`src/rtl/cpu_pkg.sv`:
```
// -----------------------------------------------------------------------------
// cpu_pkg
// Shared definitions for the accumulator CPU core: opcode encoding, control
// FSM state encoding, flag bit positions and a width helper.
// No ports (package).
// -----------------------------------------------------------------------------
package cpu_pkg;

   localparam int OPC_W   = 4;
   localparam int FLAGS_W = 3;

   // Flag vector layout is {C, N, Z}
   localparam int FLAG_Z = 0;
   localparam int FLAG_N = 1;
   localparam int FLAG_C = 2;

   typedef enum logic [OPC_W-1:0] {
      OP_NOP = 4'd0,
      OP_LDA = 4'd1,
      OP_ADD = 4'd2,
      OP_SUB = 4'd3,
      OP_AND = 4'd4,
      OP_OR  = 4'd5,
      OP_XOR = 4'd6,
      OP_STA = 4'd7,
      OP_OUT = 4'd8,
      OP_JMP = 4'd9,
      OP_JZ  = 4'd10,
      OP_JN  = 4'd11,
      OP_JC  = 4'd12,
      OP_R13 = 4'd13,
      OP_R14 = 4'd14,
      OP_HLT = 4'd15
   } opcode_e;

   typedef enum logic [2:0] {
      ST_IDLE   = 3'd0,
      ST_FETCH  = 3'd1,
      ST_DECODE = 3'd2,
      ST_EXEC   = 3'd3,
      ST_HALT   = 3'd4
   } state_e;

   function automatic int max3(input int a, input int b, input int c);
      int m;
      m = a;
      if (b > m) m = b;
      if (c > m) m = c;
      return m;
   endfunction

endpackage

```
`src/rtl/alu_param.sv`:
```
// -----------------------------------------------------------------------------
// alu_param
// Combinational ALU for the accumulator CPU. Works at DATA_W+1 bits so the
// top bit carries the ADD carry / SUB borrow.
//   a      in  DATA_W  accumulator operand
//   b      in  DATA_W  memory operand
//   op     in  4       opcode (LDA passes b through)
//   result out DATA_W  low DATA_W bits of the operation
//   c      out 1       ADD: carry out; SUB: 1 when no borrow (a >= b)
//   n      out 1       result MSB
//   z      out 1       result is zero
// -----------------------------------------------------------------------------
module alu_param
   import cpu_pkg::*;
#(
   parameter int DATA_W = 8
) (
   input  logic [DATA_W-1:0] a,
   input  logic [DATA_W-1:0] b,
   input  opcode_e           op,
   output logic [DATA_W-1:0] result,
   output logic              c,
   output logic              n,
   output logic              z
);

   logic [DATA_W:0] wide_s;

   // Operation select at extended width
   always_comb begin
      wide_s = '0;
      case (op)
         OP_LDA:  wide_s = {1'b0, b};
         OP_ADD:  wide_s = {1'b0, a} + {1'b0, b};
         OP_SUB:  wide_s = {1'b0, a} - {1'b0, b};
         OP_AND:  wide_s = {1'b0, a & b};
         OP_OR:   wide_s = {1'b0, a | b};
         OP_XOR:  wide_s = {1'b0, a ^ b};
         default: wide_s = {1'b0, a};
      endcase
   end

   assign result = wide_s[DATA_W-1:0];
   // For SUB the extended bit is a borrow; the flag reports its inverse
   assign c      = (op == OP_SUB) ? ~wide_s[DATA_W] : wide_s[DATA_W];
   assign n      = wide_s[DATA_W-1];
   assign z      = (wide_s[DATA_W-1:0] == '0);

endmodule

```
`src/rtl/accum_cpu_core.sv`:
```
// -----------------------------------------------------------------------------
// accum_cpu_core
// Parametrised accumulator CPU. Instruction and data memories are filled
// through one load port while idle/halted, then a start pulse runs the
// program with a fixed 3-cycle FETCH/DECODE/EXEC sequence per instruction.
//   clk            in  1        rising-edge clock
//   reset          in  1        synchronous, active-high
//   cpu_input      in  IN_W     load word (instr: [INSTR_W-1:0], data: [DATA_W-1:0])
//   load_address   in  IMEM_AW  load target (data uses low DMEM_AW bits)
//   load           in  1        write strobe, honoured only in IDLE/HALT
//   is_instruction in  1        1 = instruction memory, 0 = data memory
//   start          in  1        run from pc 0 (IDLE/HALT only)
//   output_value   out DATA_W   value of the last OUT
//   out_index      out OUT_AW   index tag of the last OUT
//   out_valid      out 1        one-cycle pulse per OUT
//   busy           out 1        FETCH, DECODE or EXEC
//   halted         out 1        HLT executed
//   flags          out 3        {C, N, Z}
//   pc             out IMEM_AW  program counter
// -----------------------------------------------------------------------------
module accum_cpu_core
   import cpu_pkg::*;
#(
   parameter  int DATA_W  = 8,
   parameter  int IMEM_AW = 5,
   parameter  int DMEM_AW = 4,
   parameter  int OUT_AW  = 5,
   localparam int OPR_W   = max3(IMEM_AW, DMEM_AW, OUT_AW),
   localparam int INSTR_W = OPC_W + OPR_W,
   localparam int IN_W    = max3(DATA_W, INSTR_W, 1)
) (
   input  logic               clk,
   input  logic               reset,
   input  logic [IN_W-1:0]    cpu_input,
   input  logic [IMEM_AW-1:0] load_address,
   input  logic               load,
   input  logic               is_instruction,
   input  logic               start,
   output logic [DATA_W-1:0]  output_value,
   output logic [OUT_AW-1:0]  out_index,
   output logic               out_valid,
   output logic               busy,
   output logic               halted,
   output logic [FLAGS_W-1:0] flags,
   output logic [IMEM_AW-1:0] pc
);

   logic [INSTR_W-1:0] imem_r [2**IMEM_AW];
   logic [DATA_W-1:0]  dmem_r [2**DMEM_AW];

   state_e             state_r, state_next_s;
   logic [IMEM_AW-1:0] pc_r, pc_next_s, pc_inc_s;
   logic [DATA_W-1:0]  acc_r, opnd_r;
   logic [INSTR_W-1:0] ir_r;
   logic [FLAGS_W-1:0] flags_r;
   logic [DATA_W-1:0]  output_value_r;
   logic [OUT_AW-1:0]  out_index_r;
   logic               out_valid_r, busy_r, halted_r;

   opcode_e            opc_s;
   logic [OPR_W-1:0]   operand_s;
   logic [DMEM_AW-1:0] data_addr_s;
   logic [IMEM_AW-1:0] jump_tgt_s;
   logic               idle_s;
   logic               imem_we_s, dmem_we_s;
   logic [DMEM_AW-1:0] dmem_waddr_s;
   logic [DATA_W-1:0]  dmem_wdata_s;

   logic [DATA_W-1:0]  alu_res_s;
   logic               alu_c_s, alu_n_s, alu_z_s;

   assign opc_s       = opcode_e'(ir_r[INSTR_W-1 -: OPC_W]);
   assign operand_s   = ir_r[OPR_W-1:0];
   assign data_addr_s = operand_s[DMEM_AW-1:0];
   assign jump_tgt_s  = operand_s[IMEM_AW-1:0];
   assign pc_inc_s    = pc_r + IMEM_AW'(1);
   assign idle_s      = (state_r == ST_IDLE) || (state_r == ST_HALT);

   alu_param #(.DATA_W(DATA_W)) u_alu (
      .a      (acc_r),
      .b      (opnd_r),
      .op     (opc_s),
      .result (alu_res_s),
      .c      (alu_c_s),
      .n      (alu_n_s),
      .z      (alu_z_s)
   );

   // Next-state logic of the control FSM
   always_comb begin
      state_next_s = state_r;
      case (state_r)
         ST_IDLE, ST_HALT: begin
            if (start) state_next_s = ST_FETCH;
            else       state_next_s = state_r;
         end
         ST_FETCH:  state_next_s = ST_DECODE;
         ST_DECODE: state_next_s = ST_EXEC;
         ST_EXEC: begin
            if (opc_s == OP_HLT) state_next_s = ST_HALT;
            else                 state_next_s = ST_FETCH;
         end
         default:   state_next_s = ST_IDLE;
      endcase
   end

   // Control FSM state register
   always_ff @(posedge clk) begin
      if (reset) state_r <= ST_IDLE;
      else       state_r <= state_next_s;
   end

   // Program-counter update for the instruction in EXEC; branches test
   // the flags as they stood before this instruction
   always_comb begin
      pc_next_s = pc_inc_s;
      case (opc_s)
         OP_JMP: pc_next_s = jump_tgt_s;
         OP_JZ: begin
            if (flags_r[FLAG_Z]) pc_next_s = jump_tgt_s;
            else                 pc_next_s = pc_inc_s;
         end
         OP_JN: begin
            if (flags_r[FLAG_N]) pc_next_s = jump_tgt_s;
            else                 pc_next_s = pc_inc_s;
         end
         OP_JC: begin
            if (flags_r[FLAG_C]) pc_next_s = jump_tgt_s;
            else                 pc_next_s = pc_inc_s;
         end
         OP_HLT:  pc_next_s = pc_r;
         default: pc_next_s = pc_inc_s;
      endcase
   end

   // Memory write arbitration; reset blocks every write so an abort
   // never leaves a partial STA behind
   always_comb begin
      imem_we_s    = 1'b0;
      dmem_we_s    = 1'b0;
      dmem_waddr_s = '0;
      dmem_wdata_s = '0;
      if (reset) begin
         imem_we_s = 1'b0;
         dmem_we_s = 1'b0;
      end else if (load && idle_s) begin
         imem_we_s    = is_instruction;
         dmem_we_s    = ~is_instruction;
         dmem_waddr_s = load_address[DMEM_AW-1:0];
         dmem_wdata_s = cpu_input[DATA_W-1:0];
      end else if ((state_r == ST_EXEC) && (opc_s == OP_STA)) begin
         dmem_we_s    = 1'b1;
         dmem_waddr_s = data_addr_s;
         dmem_wdata_s = acc_r;
      end else begin
         imem_we_s = 1'b0;
         dmem_we_s = 1'b0;
      end
   end

   // Memory arrays; contents survive reset
   always_ff @(posedge clk) begin
      if (imem_we_s) imem_r[load_address] <= cpu_input[INSTR_W-1:0];
      if (dmem_we_s) dmem_r[dmem_waddr_s] <= dmem_wdata_s;
   end

   // Datapath and output registers
   always_ff @(posedge clk) begin
      if (reset) begin
         pc_r           <= '0;
         acc_r          <= '0;
         opnd_r         <= '0;
         ir_r           <= '0;
         flags_r        <= '0;
         output_value_r <= '0;
         out_index_r    <= '0;
         out_valid_r    <= 1'b0;
         busy_r         <= 1'b0;
         halted_r       <= 1'b0;
      end else begin
         out_valid_r <= 1'b0;
         busy_r      <= (state_next_s == ST_FETCH) || (state_next_s == ST_DECODE) ||
                        (state_next_s == ST_EXEC);
         case (state_r)
            ST_IDLE, ST_HALT: begin
               if (start) begin
                  pc_r     <= '0;
                  acc_r    <= '0;
                  flags_r  <= '0;
                  halted_r <= 1'b0;
               end
            end
            ST_FETCH:  ir_r   <= imem_r[pc_r];
            ST_DECODE: opnd_r <= dmem_r[data_addr_s];
            ST_EXEC: begin
               case (opc_s)
                  OP_LDA, OP_AND, OP_OR, OP_XOR: begin
                     acc_r           <= alu_res_s;
                     flags_r[FLAG_Z] <= alu_z_s;
                     flags_r[FLAG_N] <= alu_n_s;
                  end
                  OP_ADD, OP_SUB: begin
                     acc_r           <= alu_res_s;
                     flags_r[FLAG_Z] <= alu_z_s;
                     flags_r[FLAG_N] <= alu_n_s;
                     flags_r[FLAG_C] <= alu_c_s;
                  end
                  OP_OUT: begin
                     output_value_r <= acc_r;
                     out_index_r    <= operand_s[OUT_AW-1:0];
                     out_valid_r    <= 1'b1;
                  end
                  OP_HLT:  halted_r <= 1'b1;
                  default: ;
               endcase
               pc_r <= pc_next_s;
            end
            default: ;
         endcase
      end
   end

   assign output_value = output_value_r;
   assign out_index    = out_index_r;
   assign out_valid    = out_valid_r;
   assign busy         = busy_r;
   assign halted       = halted_r;
   assign flags        = flags_r;
   assign pc           = pc_r;

endmodule

```
`config.mk`:
```
export PLATFORM = ihp-sg13g2
export DESIGN_NAME = accum_cpu_core
export DESIGN_NICKNAME = d
export VERILOG_FILES = /design/src/rtl/cpu_pkg.sv /design/src/rtl/alu_param.sv /design/src/rtl/accum_cpu_core.sv
export SDC_FILE = /design/constraint.sdc
export NUM_CORES = 1
export LEC_CHECK = 0
export BUFFER_PORTS_ARGS = -buffer_cell sg13g2_buf_4
export CAP_MARGIN = 25
export CORE_UTILIZATION = 45
export CTS_BUF_LIST = sg13g2_buf_16
export CTS_CLUSTER_DIAMETER = 120
export DETAILED_ROUTE_END_ITERATION = 8
export GPL_TIMING_DRIVEN = 0
export HOLD_SLACK_MARGIN = 0.05
export PLACE_DENSITY = 0.63
export SETUP_SLACK_MARGIN = 0.5
export SYNTH_ARGS = -nofsm -noshare
export SYNTH_HDL_FRONTEND = slang
export SYNTH_SLANG_ARGS = --single-unit
```
`constraint.sdc`:
```
create_clock -name clk -period 2.2 [get_ports clk]
set_input_delay 0.11 -clock clk [delete_from_list [all_inputs] [get_ports clk]]
set_output_delay 0.11 -clock clk [all_outputs]
set_load 0.02 [all_outputs]
```
# After elaboration in Yosys (flattened, before gate mapping)
# Memory sizes are Yosys's and may differ from the RTL's. A register that Yosys moved wholly into a read port is not among the register bits.
# Cells that the tools add are included.
[classes] addsub=3 n_eq_ne=25 n_mux=37 bitwise_logic=6 reduce_logical=17
[ops] operator="$pmux W9 S6" n=1
[ops] operator="$mux W8" n=5
[ops] operator="$pmux W5 S5" n=1
[ops] operator="$eq A4 B4 Y1 const B" n=6
[ops] operator="$mux W5" n=4
[ops] operator="$eq A4 B3 Y1 const B" n=4
[ops] operator="$pmux W8 S2" n=1
[ops] operator="$mux W1" n=14
[ops] operator="$eq A3 B2 Y1 const B" n=4
[ops] operator="$mux W4" n=3
[ops] operator="$pmux W3 S4" n=1
[ops] operator="$reduce_and A3 Y1" n=4
[ops] operator="$pmux W5 S2" n=1
[ops] operator="$add A8 B8 Y9" n=1
[ops] operator="$mux W3" n=3
[ops] operator="$sub A8 B8 Y9" n=1
[ops] operator="$and A8 B8 Y8" n=1
[ops] operator="$eq A4 B2 Y1 const B" n=2
[ops] operator="$logic_not A8 Y1" n=1
[ops] operator="$ne A2 B2 Y1 const B" n=4
[ops] operator="$or A8 B8 Y8" n=1
[ops] operator="$xor A8 B8 Y8" n=1
[ops] operator="$eq A3 B1 Y1 const B" n=2
[ops] operator="$pmux W3 S2" n=1
[ops] operator="other kinds (14)" n=21
[word_totals] out_inout_bits=24 regBits=35 memories=2 inputBits=19 wordCells=100 mem_bits_rw=416
[mem_list] memory="imem_r" words=32 word_bits=9 rd=1 rd_clocked_by_memory_dff=1 wr=1 line="accum_cpu_core.sv:48" source="logic [INSTR_W-1:0] imem_r [2**IMEM_AW];"
[mem_list] memory="dmem_r" words=16 word_bits=8 rd=1 rd_clocked_by_memory_dff=1 wr=1 line="accum_cpu_core.sv:49" source="logic [DATA_W-1:0] dmem_r [2**DMEM_AW];"

# Depth between registers and ports, before layout
# Gate-level depths: netlist of the first run.
[logic_depth] word_depth=7 mapped_depth=14 mapped_depth_nobuf=9

# Hierarchy
# A second synthesis of the first run with hierarchy kept.
[unflattened] cells_unflattened=1931 area_unflattened_um2=42736.0
[modules_own_cells] module="accum_cpu_core" cells_each=1727 seq_area_each_um2=22926.8 instances=1 area_per_inst_um2=40642.5
[modules_own_cells] module="alu_param" cells_each=204 seq_area_each_um2=0.0 instances=1 area_per_inst_um2=2093.5

# Worst setup path after synthesis of the first run
# OpenSTA, ideal clock, no wires.
[synth_path] path_kind="register to register" from="reg ir_r[8] (read register of imem_r)" to="reg flags_r[0], in the netlist flags[0]" path_slack_ps=601 t_arrival_ps=1471 path_stages_with_launch=14 n_path_buf=4 required_ps=2072 setup_time_ps=128 path_cell_list="dfrbpq_1 > buf_4 > nand2b_1 > buf_2 > nor4_1 > o21ai_1 > a221oi_1 > buf_2 > nand2b_2 > buf_8 > a21oi_1 > nor4_1 > nor3_2 > o21ai_1"
[synth_between] elab_chain_len=5
[synth_rtl] item="start, declared" line="accum_cpu_core.sv:54" source="logic [INSTR_W-1:0] ir_r;"
[synth_rtl] item="$eq A4 B3 Y1 (tied with other cells)" line="alu_param.sv:32, accum_cpu_core.sv:196"
[synth_rtl] item="$pmux W9 S6" line="alu_param.sv:32" source="case (op)"
[synth_rtl] item="$logic_not A8 Y1" line="alu_param.sv:47" source="assign z = (wide_s[DATA_W-1:0] == '0);"
[synth_rtl] item="$mux W2" line="accum_cpu_core.sv:196" source="case (opc_s)"
[synth_rtl] item="$pmux W3 S2" line="accum_cpu_core.sv:184" source="case (state_r)"
[synth_rtl] item="end signal, assigned by index" line="accum_cpu_core.sv:199" source="flags_r[FLAG_Z] <= alu_z_s;"
[synth_rtl] item="end signal, assigned by index" line="accum_cpu_core.sv:200" source="flags_r[FLAG_N] <= alu_n_s;"
[synth_rtl] item="end signal, assigned by index" line="accum_cpu_core.sv:204" source="flags_r[FLAG_Z] <= alu_z_s;"
[synth_rtl] item="end, declared" line="accum_cpu_core.sv:55" source="logic [FLAGS_W-1:0] flags_r;"
# Several ways; a longest one is shown, not always the timed one. The select of a mux whose other input is x is not followed.
# A chain may end at the register's enable or synchronous reset.

# Final worst setup path of the first run
[layout_path] from="reg ir_r[7] (read register of imem_r)" to="mem dmem_r[12][6]"
[layout_between] elab_chain_len=7
[layout_rtl] item="$eq A4 B3 Y1 (*)" line="accum_cpu_core.sv:151" source="end else if ((state_r == ST_EXEC) && (opc_s == OP_STA)) begin"
[layout_rtl] item="$logic_and A1 B1 Y1 (*)" line="accum_cpu_core.sv:151"
[layout_rtl] item="$mux W1" line="accum_cpu_core.sv:151"
[layout_rtl] item="$mux W1" line="accum_cpu_core.sv:146" source="end else if (load && idle_s) begin"
[layout_rtl] item="$mux W1" line="accum_cpu_core.sv:143" source="if (reset) begin"
[layout_rtl] item="$mux W1" line="accum_cpu_core.sv:164" source="if (dmem_we_s) dmem_r[dmem_waddr_s] <= dmem_wdata_s;"
[layout_rtl] item="$mux W1 (not written as such)" line="accum_cpu_core.sv:164"
[layout_rtl] item="end, declared" line="accum_cpu_core.sv:49"
# Mark *: on every way between the ends. The rest lies on a longest branch, timed or not.

==> results of run 1 <==
## worst register-to-register path: stages, from the launching register on
cell,delay (ns)
dfrbpq_2,0.18
buf_8,0.07
buf_16,0.06
buf_1,0.07
nand2_2,0.06
buf_8,0.08
nor4_2,0.10
buf_4,0.15
buf_8,0.08
nand2b_1,0.06
a221oi_1,0.23
nor2b_2,0.26
nand2_2,0.10
buf_8,0.11
buf_1,0.08
mux2_1,0.12
## sequential cells by signal, summed over array words and instances, names as in the netlist, 5 cells and up
register / cells
output_value: 8
out_index: 5
pc: 5
opnd_r: 8
acc_r: 8
ir_r: 9
dmem_r: 128
imem_r: 288
## metrics by stage
stage	power (W)	setup slack, ns
after global placement	0.0139	-0.117
final	0.0221	0.285
after floorplan	0.0135	0.601
after global routing	0.0226	0.224
after CTS	0.0221	0.362
after detailed placement	0.0140	-0.327
## where the power goes
| part | internal (W) | switching, W |
|---|---|---|
| logic | 0.000913 | 0.000837 |
| clock network | 0.00535 | 0.00266 |
| registers | 0.0122 | 0.000163 |
| total | 0.0184 | 0.00366 |
## path summary, 6_finish.rpt
kind | startpoint | to | cells past startpoint
max | ir_r[7] | dmem_r[12][6] | 15
min | cpu_input[7] | imem_r[8][7] | 2
max reg2reg | ir_r[7] | dmem_r[12][6] | 15
min reg2reg | out_index[3] | out_index[3] | 2
## kinds of logic (layout without fill, tap and decap cells)
family	Yosys count	in the layout	synth area share, %
AO/OA/AOI/OAI	155	155	3.68
XOR/XNOR	16	16	0.552
buffers and inverters	248	569	5.11
flip-flops	467	467	54.4
multiplexers	551	551	29.9
other	1	467	0.0173
AND/OR/NAND/NOR	306	306	6.31
## final cells by class
type,count,area share (%)
clock inverter,2,0.0309
sequential,467,43.4
buffer,223,4.74
tie,467,6.42
multi-input combinational,1028,32.6
clock buffer,81,6.96
timing repair buffer,238,5.61
inverter,25,0.268
## synth_stat cells (5+ instances only)
master and instances:
nor4_1 8, a221oi_1 10, a22oi_1 21, nand2_1 93
xnor2_1 13, nor3_1 9, or2_1 6, nor2b_1 15
mux2_1 421, buf_8 6, dfrbpq_1 467, or3_1 5
a21oi_1 60, buf_1 134, nor2_1 67, nand3_1 32
buf_4 20, and2_1 12, buf_2 62, a21o_1 9
nand2b_1 31, mux4_1 130, o21ai_1 52, inv_1 25
## what timing repair did
action | 4_1_cts | 5_1_grt
hold endpoints to repair | 1 | 2
setup buffers | 27 | 46
endpoints found under the setup margin | 424 | 410
resized for setup | 188 | 127
hold buffers | 1 | 1
gates cloned | 0 | 0
pin swaps | 24 | 35
## metal layers
metal   vias to the layer above  global-route usage [%]
Metal2                     7359                    24.0
Metal5                        -                       0
Metal4                        8                   0.342
Metal1                     7875                       -
Metal3                      322                    18.1
==> run metrics, run 1 <==
Filler cells=~4.5k; root buffer cell=buf_16; Setup-failing EPs final=0; PD cells=between 400 and 500 nW/µm²; final hold slack=about 0.13 ns; Ports=43; Final Cycle Share=between 80 and 90%; vias post-DR=15.6k; Worst R2R Setup Slack=between 0.2 and 0.3 ns; TNS Setup=0 ns; CTS tree=built; max-fanout violation count=1; Mapped Area=between 40000 and 50000 µm²; FF/Latch Area=around 23000 µm²; Cell variety after synth=39; Post-Route WL=94000 µm; Crit-path slowest cell=nor2b_2; Metal4 wire len=approximately 2500 µm; Std-Cell Rows=80; Metal2 WL=about 47000 µm; clock-pin slew on the worst setup and hold paths=approximately 0.02 ns; DP HPWL=70600 µm; biggest area consumer among synthesized cells=dfrbpq_1; number of synthesized register bits=approximately 470; most common cell after layout, fill and taps aside=tiehi; Initial Utilization=between 40% and 50%; Peak supply drop=approximately 5.8 mV; commonest non-fill, non-tap cells in the layout=tiehi (467), dfrbpq_1 (463), mux2_1 (421); clock latency on the worst-skew pair=0.33 ns; average cell area after synthesis=around 24 µm²; Max Cap Viol=0; Total Routing Usage GR=about a tenth; share of cells above drive strength 1=~15%; CP required=about 2.4 ns; Critical Path Max Stage Delay=about 0.26 ns; Post-DRT Antenna Nets=0; crit end category=flip-flop; Core Area=~92000 µm²; failing checks=max-fanout violations; RSZ-0062 raised after global routing=true; WS Path Type=reg -> reg; critical path fanouts, max=8; post-route DRC violation count=0; routed wl Metal3=between 40000 and 50000 µm; largest net degree at the start of global routing=17; headroom to the max-slew limit=between 80% and 90%; Fin Clk Skew=roughly 0.014 ns; gr ovfl total=0; final instance area=roughly 53000 µm²; post-synth top area share=54.4%; startpoint types=flip-flop; worst path buffer plus inverter count=8; kind of cell adding the most delay to the critical path=buffers and inverters; Finished Core Util=a little under three fifths; Pleak=about 2900 nW; critical path cell sequence=buf_8 -> buf_16 -> buf_1 -> nand2_2 -> buf_8 -> nor4_2 -> buf_4 -> buf_8 -> nand2b_1 -> a221oi_1 -> nor2b_2 -> nand2_2 -> buf_8 -> buf_1 -> mux2_1; post-layout minimum cycle time=1.92 ns; first-pass GRT wire length=~140000 µm; Wirelength per Cell=37.1 µm; Layout Nets=2545; Max Freq=around 0.52 GHz; Port Buffers=28; outcome=finished with violations; die height=roughly 340 µm; Placed Instances=roughly 2.4k; highest metal used=Metal5; die area=116000 µm²; sequential fraction of the synthesis area=roughly 54%; Die W=around 340 µm; Crit path top cell by count=buf_8; Synth Warn #=1; RePlAce Congestion=around 0.47; HP Class=in -> reg; area of the multi-input gates=between 15000 and 20000 µm²; 1st-pass router iterations=4; Hold Fails Final Rpt=0; Finished Layout Cells=2531; maximum level of the CTS H-tree=4; Mapped Cells=approximately 1.7k; Ant. Diodes=0; Synth area leaders=dfrbpq_1 (54%), mux2_1 (18%), mux4_1 (12%); WP data arrival=2.13 ns; Post-DP Area=46800 µm²; top_reg_cell synth=dfrbpq_1; cts bufs inserted=76; CTS Buffer Depth=3; Layout area overhead=25.5%; Slew Viols, Final=0; Tap Count=0; initial antenna violation count=1; vias in the first global route=~17k; slew at the pin closest to its max-slew limit=between 0.4 and 0.5 ns; number of vias per cell=approximately 6.1; CTS sink cnt=approximately 470; initial drt markers=around 970
Power figures use the tool's default switching activity.
==> run 2: changes to the inputs <==
- ABC_AREA: default -> 1
==> run 2 against run 1 <==
Against the previous run: worst setup slack improved by 0.010 ns; clock skew fell by 0.0021 ns; flip-flop and latch count did not move; critical path type unchanged; cell area increased by 6.7%; maximum frequency increased by 0.53%; first-iteration DRC count rose by 83%; count of clock-buffer cells in the layout up 1; hold slack got worse by 0.014 ns; the run still ends with max-fanout violations unresolved; clock power up 2%.
==> run metrics, run 2 <==
WP data arrival=2.11 ns (-0.02 ns); root buffer cell=buf_16; critical path cell sequence=buf_16 -> nand2_2 -> inv_4 -> nand2_2 -> buf_8 -> o21ai_1 -> xnor2_1 -> buf_2 -> nand2_2 -> nand2_2 -> nand3_1 -> nand2_2 -> nand2_2 -> nand3_1 -> nand3_1 -> nand2_2 -> buf_1 -> buf_1 -> buf_1 -> buf_1 -> nand2_2 -> a21oi_2; Total Routing Usage GR=13.6% (+3.1 points); startpoint types=flip-flop; sequential fraction of the synthesis area=54.3% (-0.074 points); share of cells above drive strength 1=16.5% (+1.1 points); Mapped Area=42100 µm² (+0.14%); top post-synthesis cells by count=nand2_1 (547), o21ai_1 (524), dfrbpq_1 (467), a21oi_1 (213), buf_1 (210); Wirelength per Cell=34.2 µm (-8.0%); outcome=finished with violations; top_reg_cell synth=dfrbpq_1; max reg flops=288 (unchanged); Crit path top cell by count=nand2_2; Biggest register=imem_r; initial antenna violation count=0 (-1); Max Freq=0.525 GHz (+0.53%); failing checks=max-fanout violations; cts bufs inserted=76 (unchanged); Most Crowded Layer GR=Metal2; Seq pwr share=54.6% (-1.2 points); Filler cells=4707 (+4.0%); CTS Buffer Depth=3 (unchanged); most common cell after layout, fill and taps aside=o21ai_1; gr ovfl total=0 (unchanged); Std-Cell Rows=80 (unchanged); headroom to the max-slew limit=84.6% (+3.0 points); Mapped Cells=2745 (+57%); Metal2 Usage GRT=31.7% (+7.7 points); Layout area overhead=33.7%; P_sw=0.00425 W (+16%); Ant. Diodes=0 (unchanged); Cell variety after synth=30 (-23%); clock latency on the worst-skew pair=0.34 ns (about the same); Sw Ratio=18.8% (+2.3 points); kind of cell adding the most delay to the critical path=simple AND/OR/NAND/NOR gates; Finished Core Util=61.0% (+3.8 points); post-layout minimum cycle time=1.91 ns (-0.0101 ns); Setup-failing EPs final=0 (unchanged); Peak supply drop=19.2 mV (+230%); most frequent cell after synthesis=nand2_1; post-route DRC violation count=0 (unchanged); Compound-Gate Fraction of Synth Area=18.0% (+14 points); Critical Path Max Stage Delay=0.20 ns (-0.06 ns); Pleak=2670 nW (-7.0%); commonest non-fill, non-tap cells in the layout=o21ai_1 (524), nand2_1 (500), tiehi (467); post-synthesis xor/xnor area fraction=0.379% (-0.17 points); 1st-pass router iterations=5 (+1); Power Total=0.0226 W (+2.1%); CTS sink cnt=467 (unchanged); vias in the first global route=22.1k (+34%); Post-Route WL=125000 µm (+33%); Comb power frac=9.3% (+1.4 points); Post-DRT Antenna Nets=0 (unchanged); Die W=341 µm (about the same); final instance area=56300 µm² (+6.7%); max-fanout violation count=1 (unchanged); TNS Setup=0 ns (unchanged); number of vias per cell=6.20 (+0.87%); average cell area after synthesis=15.3 µm² (-36%); mux contribution to synthesized area=0.388% (-30 points); slew at the pin closest to its max-slew limit=0.387 ns (-0.0761 ns); crit end category=flip-flop; initial drt markers=1773 (+83%); Power Internal=0.0183 W (-0.67%); Metal4 track demand over resource=1.34% (+1.0 points); CP required=2.41 ns (about the same); Synth Warn #=1 (unchanged); clock-pin slew on the worst setup and hold paths=0.03 ns (about the same); Tap Count=0 (unchanged); hold_sp=cpu_input[6]; FF-to-FF Start=ir_r[6]; Synth area leaders=dfrbpq_1 (54%), o21ai_1 (11%), nand2_1 (9.4%); Simple-Gate Fraction of Synth Area=19.6% (+13 points); Crit-path slowest cell=dfrbpq_2; worst path buffer plus inverter count=8 (unchanged); largest family of logic cells by synthesized area=simple AND/OR/NAND/NOR gates; Core Area=92300 µm² (unchanged); clock power share=36.1% (-0.2 points); Port Buffers=38 (+36%); biggest registers after layout=imem_r (288), dmem_r (128), ir_r (9); Initial Utilization=45.6% (+0.063 points); number of synthesized register bits=467 (unchanged); Hold Fails Final Rpt=0 (unchanged); post-synth top area share=54.3% (-0.074 points); vias post-DR=22.7k (+46%); HP Class=in -> reg; RePlAce Congestion=0.518 (+11%); crit path from=ir_r[6]; first-pass GRT wire length=176000 µm (+30%); RSZ-0062 raised after global routing=true; PD cells=401 nW/µm² (-4.3%); largest net degree at the start of global routing=17 (unchanged); critical path fanouts, max=5 (-3); DP HPWL=93200 µm (+32%); Final Cycle Share=86.6% (-0.46 points); GR Util Metal3=22.4% (+4.3 points); Max Cap Viol=0 (unchanged); Layout Nets=3679 (+45%); maximum level of the CTS H-tree=4 (unchanged); final hold slack=0.111 ns (-0.0136 ns); die area=116000 µm² (+0.12%); Ports=43 (unchanged); Post-DP Area=47600 µm² (+1.5%); WS Path Type=reg -> reg; biggest area consumer among synthesized cells=dfrbpq_1; die height=341 µm (about the same); Slew Viols, Final=0 (unchanged); CTS tree=built; Fin Clk Skew=0.0117 ns (-0.00210 ns)
## run 2: worst paths after layout
kind / endpoint / cells past startpoint / slack (ns)
hold / removal: imem_r[12][6] / 3 / 0.11
setup / recovery: acc_r[5] / 22 / 0.29
hold reg to reg: imem_r[28][6] / 2 / 0.28
setup reg to reg: acc_r[5] / 22 / 0.29
## run 2: tightest hold or removal path, cell delays in order
cell,delay [ns]
buf_4,0.07
inv_1,0.12
o21ai_1,0.10
## run 2: cell type report
class | count | area (µm²) | share of cell area, %
clock buffers | 82 | 3720 | 6.60
plain buffers | 269 | 3400 | 6.03
repair buffers | 371 | 5360 | 9.51
multi-input cells | 1851 | 16600 | 29.5
flip-flops and latches | 467 | 22900 | 40.6
inverters | 157 | 983 | 1.75
tie cells | 467 | 3390 | 6.02
## run 2: per-layer routing
layer / wire, µm / part of all wire (%)
Metal5: 348 / 0.28
Metal2: 58200 / 47
Metal3: 55800 / 45
Metal4: 10800 / 8.6
## run 2: metrics by stage
stage,setup slack (ns),cells
floorplan,0.537,3211
global placement,-0.165,3249
detailed placement,-0.563,3456
CTS,0.348,3603
global route,0.168,3664
finish,0.295,3664
## run 2: what timing repair did
| item | CTS | global route |
|---|---|---|
| setup buffers | 64 | 61 |
| hold buffers | 1 | 0 |
| pin swaps | 35 | 62 |
| endpoints found under the setup margin | 433 | 377 |
| endpoints found under the hold margin | 1 | 0 |
| resized for setup | 409 | 313 |
## run 2: power by group through the flow
stage          Sequential, W  Combinational (W)  Clock, W
4_1_cts               0.0123            0.00192   0.00814
2_1_floorplan         0.0123            0.00118         0
3_5_place_dp          0.0124            0.00181         0
3_3_place_gp          0.0124            0.00169         0
6_report              0.0123            0.00209   0.00814
5_1_grt               0.0124            0.00229   0.00846
## run 2: logic make-up (layout without fill, tap and decap cells)
group / Yosys count / after routing
flops: 467 / 467
simple gates: 1020 / 1020
other cells: 1 / 467
mux: 9 / 9
xor+xnor: 11 / 11
buf+inv: 426 / 879
compound gates: 811 / 811
==> run 3: changes to the inputs <==
- SETUP_SLACK_MARGIN: 0.5 -> 0.05
==> run 3 against run 2 <==
Against the previous run: the run still ends with max-fanout violations unresolved; sequential share of layout area increased by 3.7 points; via count decreased by 4.2%; flip-flop and latch count unchanged; clock power about the same; combinational power decreased by 10%; register-to-register slack got worse by 0.18 ns; cell area decreased by 8.3%; hold slack improved by 0.0095 ns; largest cell class unchanged; highest routed layer unchanged.
==> run metrics, run 3 (synthesis results as in run 2) <==
Max Cap Viol=0 (unchanged); Seq pwr share=55.2% (+0.6 points); crit end category=flip-flop; CTS tree=built; Fin Clk Skew=0.0121 ns (+0.000451 ns); routed wl Metal3=54900 µm (-1.6%); clock latency on the worst-skew pair=0.34 ns (about the same); initial drt markers=1690 (-4.7%); Std-Cell Rows=80 (unchanged); R2R depth=13 (-41%); Initial Utilization=45.6% (unchanged); Core Area=92300 µm² (unchanged); CP required=2.39 ns (-0.02 ns); Post-Route WL=120000 µm (-4.2%); Ports=43 (unchanged); clock-pin slew on the worst setup and hold paths=0.03 ns (about the same); Die W=341 µm (unchanged); Metal4 wire len=8220 µm (-24%); TNS Setup=0 ns (unchanged); HP Class=in -> reg; post-route DRC violation count=0 (unchanged); WS Path Type=reg -> reg; RSZ-0062 raised after global routing=false; biggest registers after layout=imem_r (288), dmem_r (128), ir_r (9); Hold Fails Final Rpt=0 (unchanged); Setup-failing EPs final=0 (unchanged); most common cell after layout, fill and taps aside=nand2_1; Final Cycle Share=94.7% (+8.1 points); startpoint types=flip-flop; clock power share=36.4% (+0.3 points); WP data arrival=2.28 ns (+0.17 ns); vias in the first global route=21.7k (-1.8%); CTS Buffer Depth=3 (unchanged); die height=341 µm (unchanged); headroom to the max-slew limit=83.6% (-0.98 points); initial antenna violation count=0 (unchanged); DP HPWL=93200 µm (unchanged); Biggest register=imem_r; Power Internal=0.0182 W (-0.71%); critical path cell sequence=buf_2 -> nand2_1 -> inv_1 -> buf_1 -> buf_4 -> buf_1 -> buf_4 -> nand2_1 -> nand3_1 -> nand3_1 -> a21oi_1 -> nor3_1 -> nor2_1; RePlAce Congestion=0.518 (unchanged); Port Buffers=38 (unchanged); Placed Instances=3456 (unchanged); maximum level of the CTS H-tree=4 (unchanged); number of vias per cell=6.15 (-0.93%); max reg flops=288 (unchanged); hold_sp=cpu_input[6]; commonest non-fill, non-tap cells in the layout=nand2_1 (545), o21ai_1 (524), dfrbpq_1 (467), tiehi (467), buf_1 (349); die area=116000 µm² (unchanged); gr ovfl total=0 (unchanged); worst r2r dst=ir_r[2]; outcome=finished with violations; Metal2 WL=56500 µm (-3.0%); Worst R2R Setup Slack=0.12 ns (-0.18 ns); slew at the pin closest to its max-slew limit=0.411 ns (+0.0246 ns); Tap Count=0 (unchanged); post-layout minimum cycle time=2.08 ns (+0.178 ns); FF-to-FF Start=pc[1]; Finished Layout Cells=3544 (-3.3%); Max Freq=0.480 GHz (-8.5%); cts bufs inserted=76 (unchanged); Layout Nets=3559 (-3.3%); vias post-DR=21.8k (-4.2%); Sw Ratio=18.6% (-0.25 points); CTS sink cnt=467 (unchanged); Critical Path Max Stage Delay=0.22 ns (+0.02 ns); Slew Viols, Final=0 (unchanged); largest net degree at the start of global routing=17 (unchanged); Ant. Diodes=0 (unchanged); root buffer cell=buf_16; Hold EP=imem_r[12][6]; worst path buffer plus inverter count=6 (-2); PD cells=432 nW/µm² (+7.9%); first-pass GRT wire length=172000 µm (-2.2%); max-fanout violation count=1 (unchanged); kind of cell adding the most delay to the critical path=buffers and inverters; Peak supply drop=19.2 mV (about the same); Pleak=2820 nW (+5.3%); hold depth=3 (unchanged); failing checks=max-fanout violations; 1st-pass router iterations=5 (unchanged); final hold slack=0.121 ns (+0.00953 ns); Wirelength per Cell=33.8 µm (-1.0%); Post-DRT Antenna Nets=0 (unchanged); P_sw=0.00415 W (-2.3%); Layout area overhead=22.6%; share of cells above drive strength 1=8.41% (-8.0 points); critical path fanouts, max=8 (+3); Crit-path slowest cell=dfrbpq_1; Comb power frac=8.4% (-0.9 points); Total Routing Usage GR=13.3% (-0.29 points)
[run 3: cell types whose count changed in the layout (fill, tap and decap cells not counted), moves of 7 or more]
cell and change:
a21oi_1 +34, a21oi_2 -34, buf_1 +73, buf_16 -39, buf_2 -26, buf_4 -39
buf_8 -89, inv_1 +10, inv_4 -7, nand2_1 +45, nand2_2 -45, nor2_1 +8
nor2_2 -8
[run 3: metrics by stage]
step,utilization (%),area [µm²],worst slack [ns],total power [W]
global route,56.0,51700,0.0460,0.0229
global placement,49.9,46100,-0.165,0.0141
floorplan,-,45500,0.537,0.0135
CTS,55.8,51500,0.0472,0.0223
finish,56.0,51700,0.117,0.0223
detailed placement,51.5,47600,-0.563,0.0142
[run 3: worst max-delay path by stage]
stage / to / start / slack [ns] / cells past startpoint
global route: ir_r[5] / pc[1] / 0.05 / 13
finish: ir_r[2] / pc[1] / 0.12 / 13
floorplan: flags[0] / ir_r[6] / 0.54 / 19
global placement: ir_r[1] / pc[0] / -0.17 / 9
detailed placement: ir_r[0] / pc[1] / -0.56 / 12
CTS: ir_r[5] / pc[0] / 0.05 / 10
[run 3: timing repair]
action	in CTS	in global routing
endpoints found under the setup margin	280	177
endpoints found under the hold margin	1	0
pin swaps	1	3
gates resized for setup	56	58
setup buffers	1	4
cloned	0	0
hold buffers	1	0
[run 3: worst register-to-register path: stages (launching register included)]
cell and delay (ns):
dfrbpq_1 0.22, buf_2 0.18, nand2_1 0.10, inv_1 0.09, buf_1 0.15, buf_4 0.16, buf_1 0.18, buf_4 0.21
nand2_1 0.07, nand3_1 0.06, nand3_1 0.17, a21oi_1 0.16, nor3_1 0.10, nor2_1 0.10
[run 3: layer usage]
metal	vias to the layer above	GRT usage [%]	share of wire [%]
Metal4	26	1.10	6.9
Metal1	10600	-	-
Metal2	10300	31.0	47
Metal3	867	22.1	46
Metal5	-	0	0.21
[run 3: power groups by stage]
| stage | clock network (W) | registers (W) | logic (W) |
|---|---|---|---|
| detailed placement | 0 | 0.0124 | 0.00181 |
| global placement | 0 | 0.0124 | 0.00169 |
| global route | 0.00845 | 0.0123 | 0.00208 |
| finish | 0.00813 | 0.0123 | 0.00188 |
| floorplan | 0 | 0.0123 | 0.00118 |
| CTS | 0.00814 | 0.0123 | 0.00183 |
[run 3: area by class of cell]
cell class                 count  area, µm²
fill                        5131      40700
sequential                   467      22900
multi-input combinational   1851      16200
clock buffer                  82       3720
tie                          467       3390
timing repair buffer         251       2330
buffer                       269       2290
inverter                     157        885
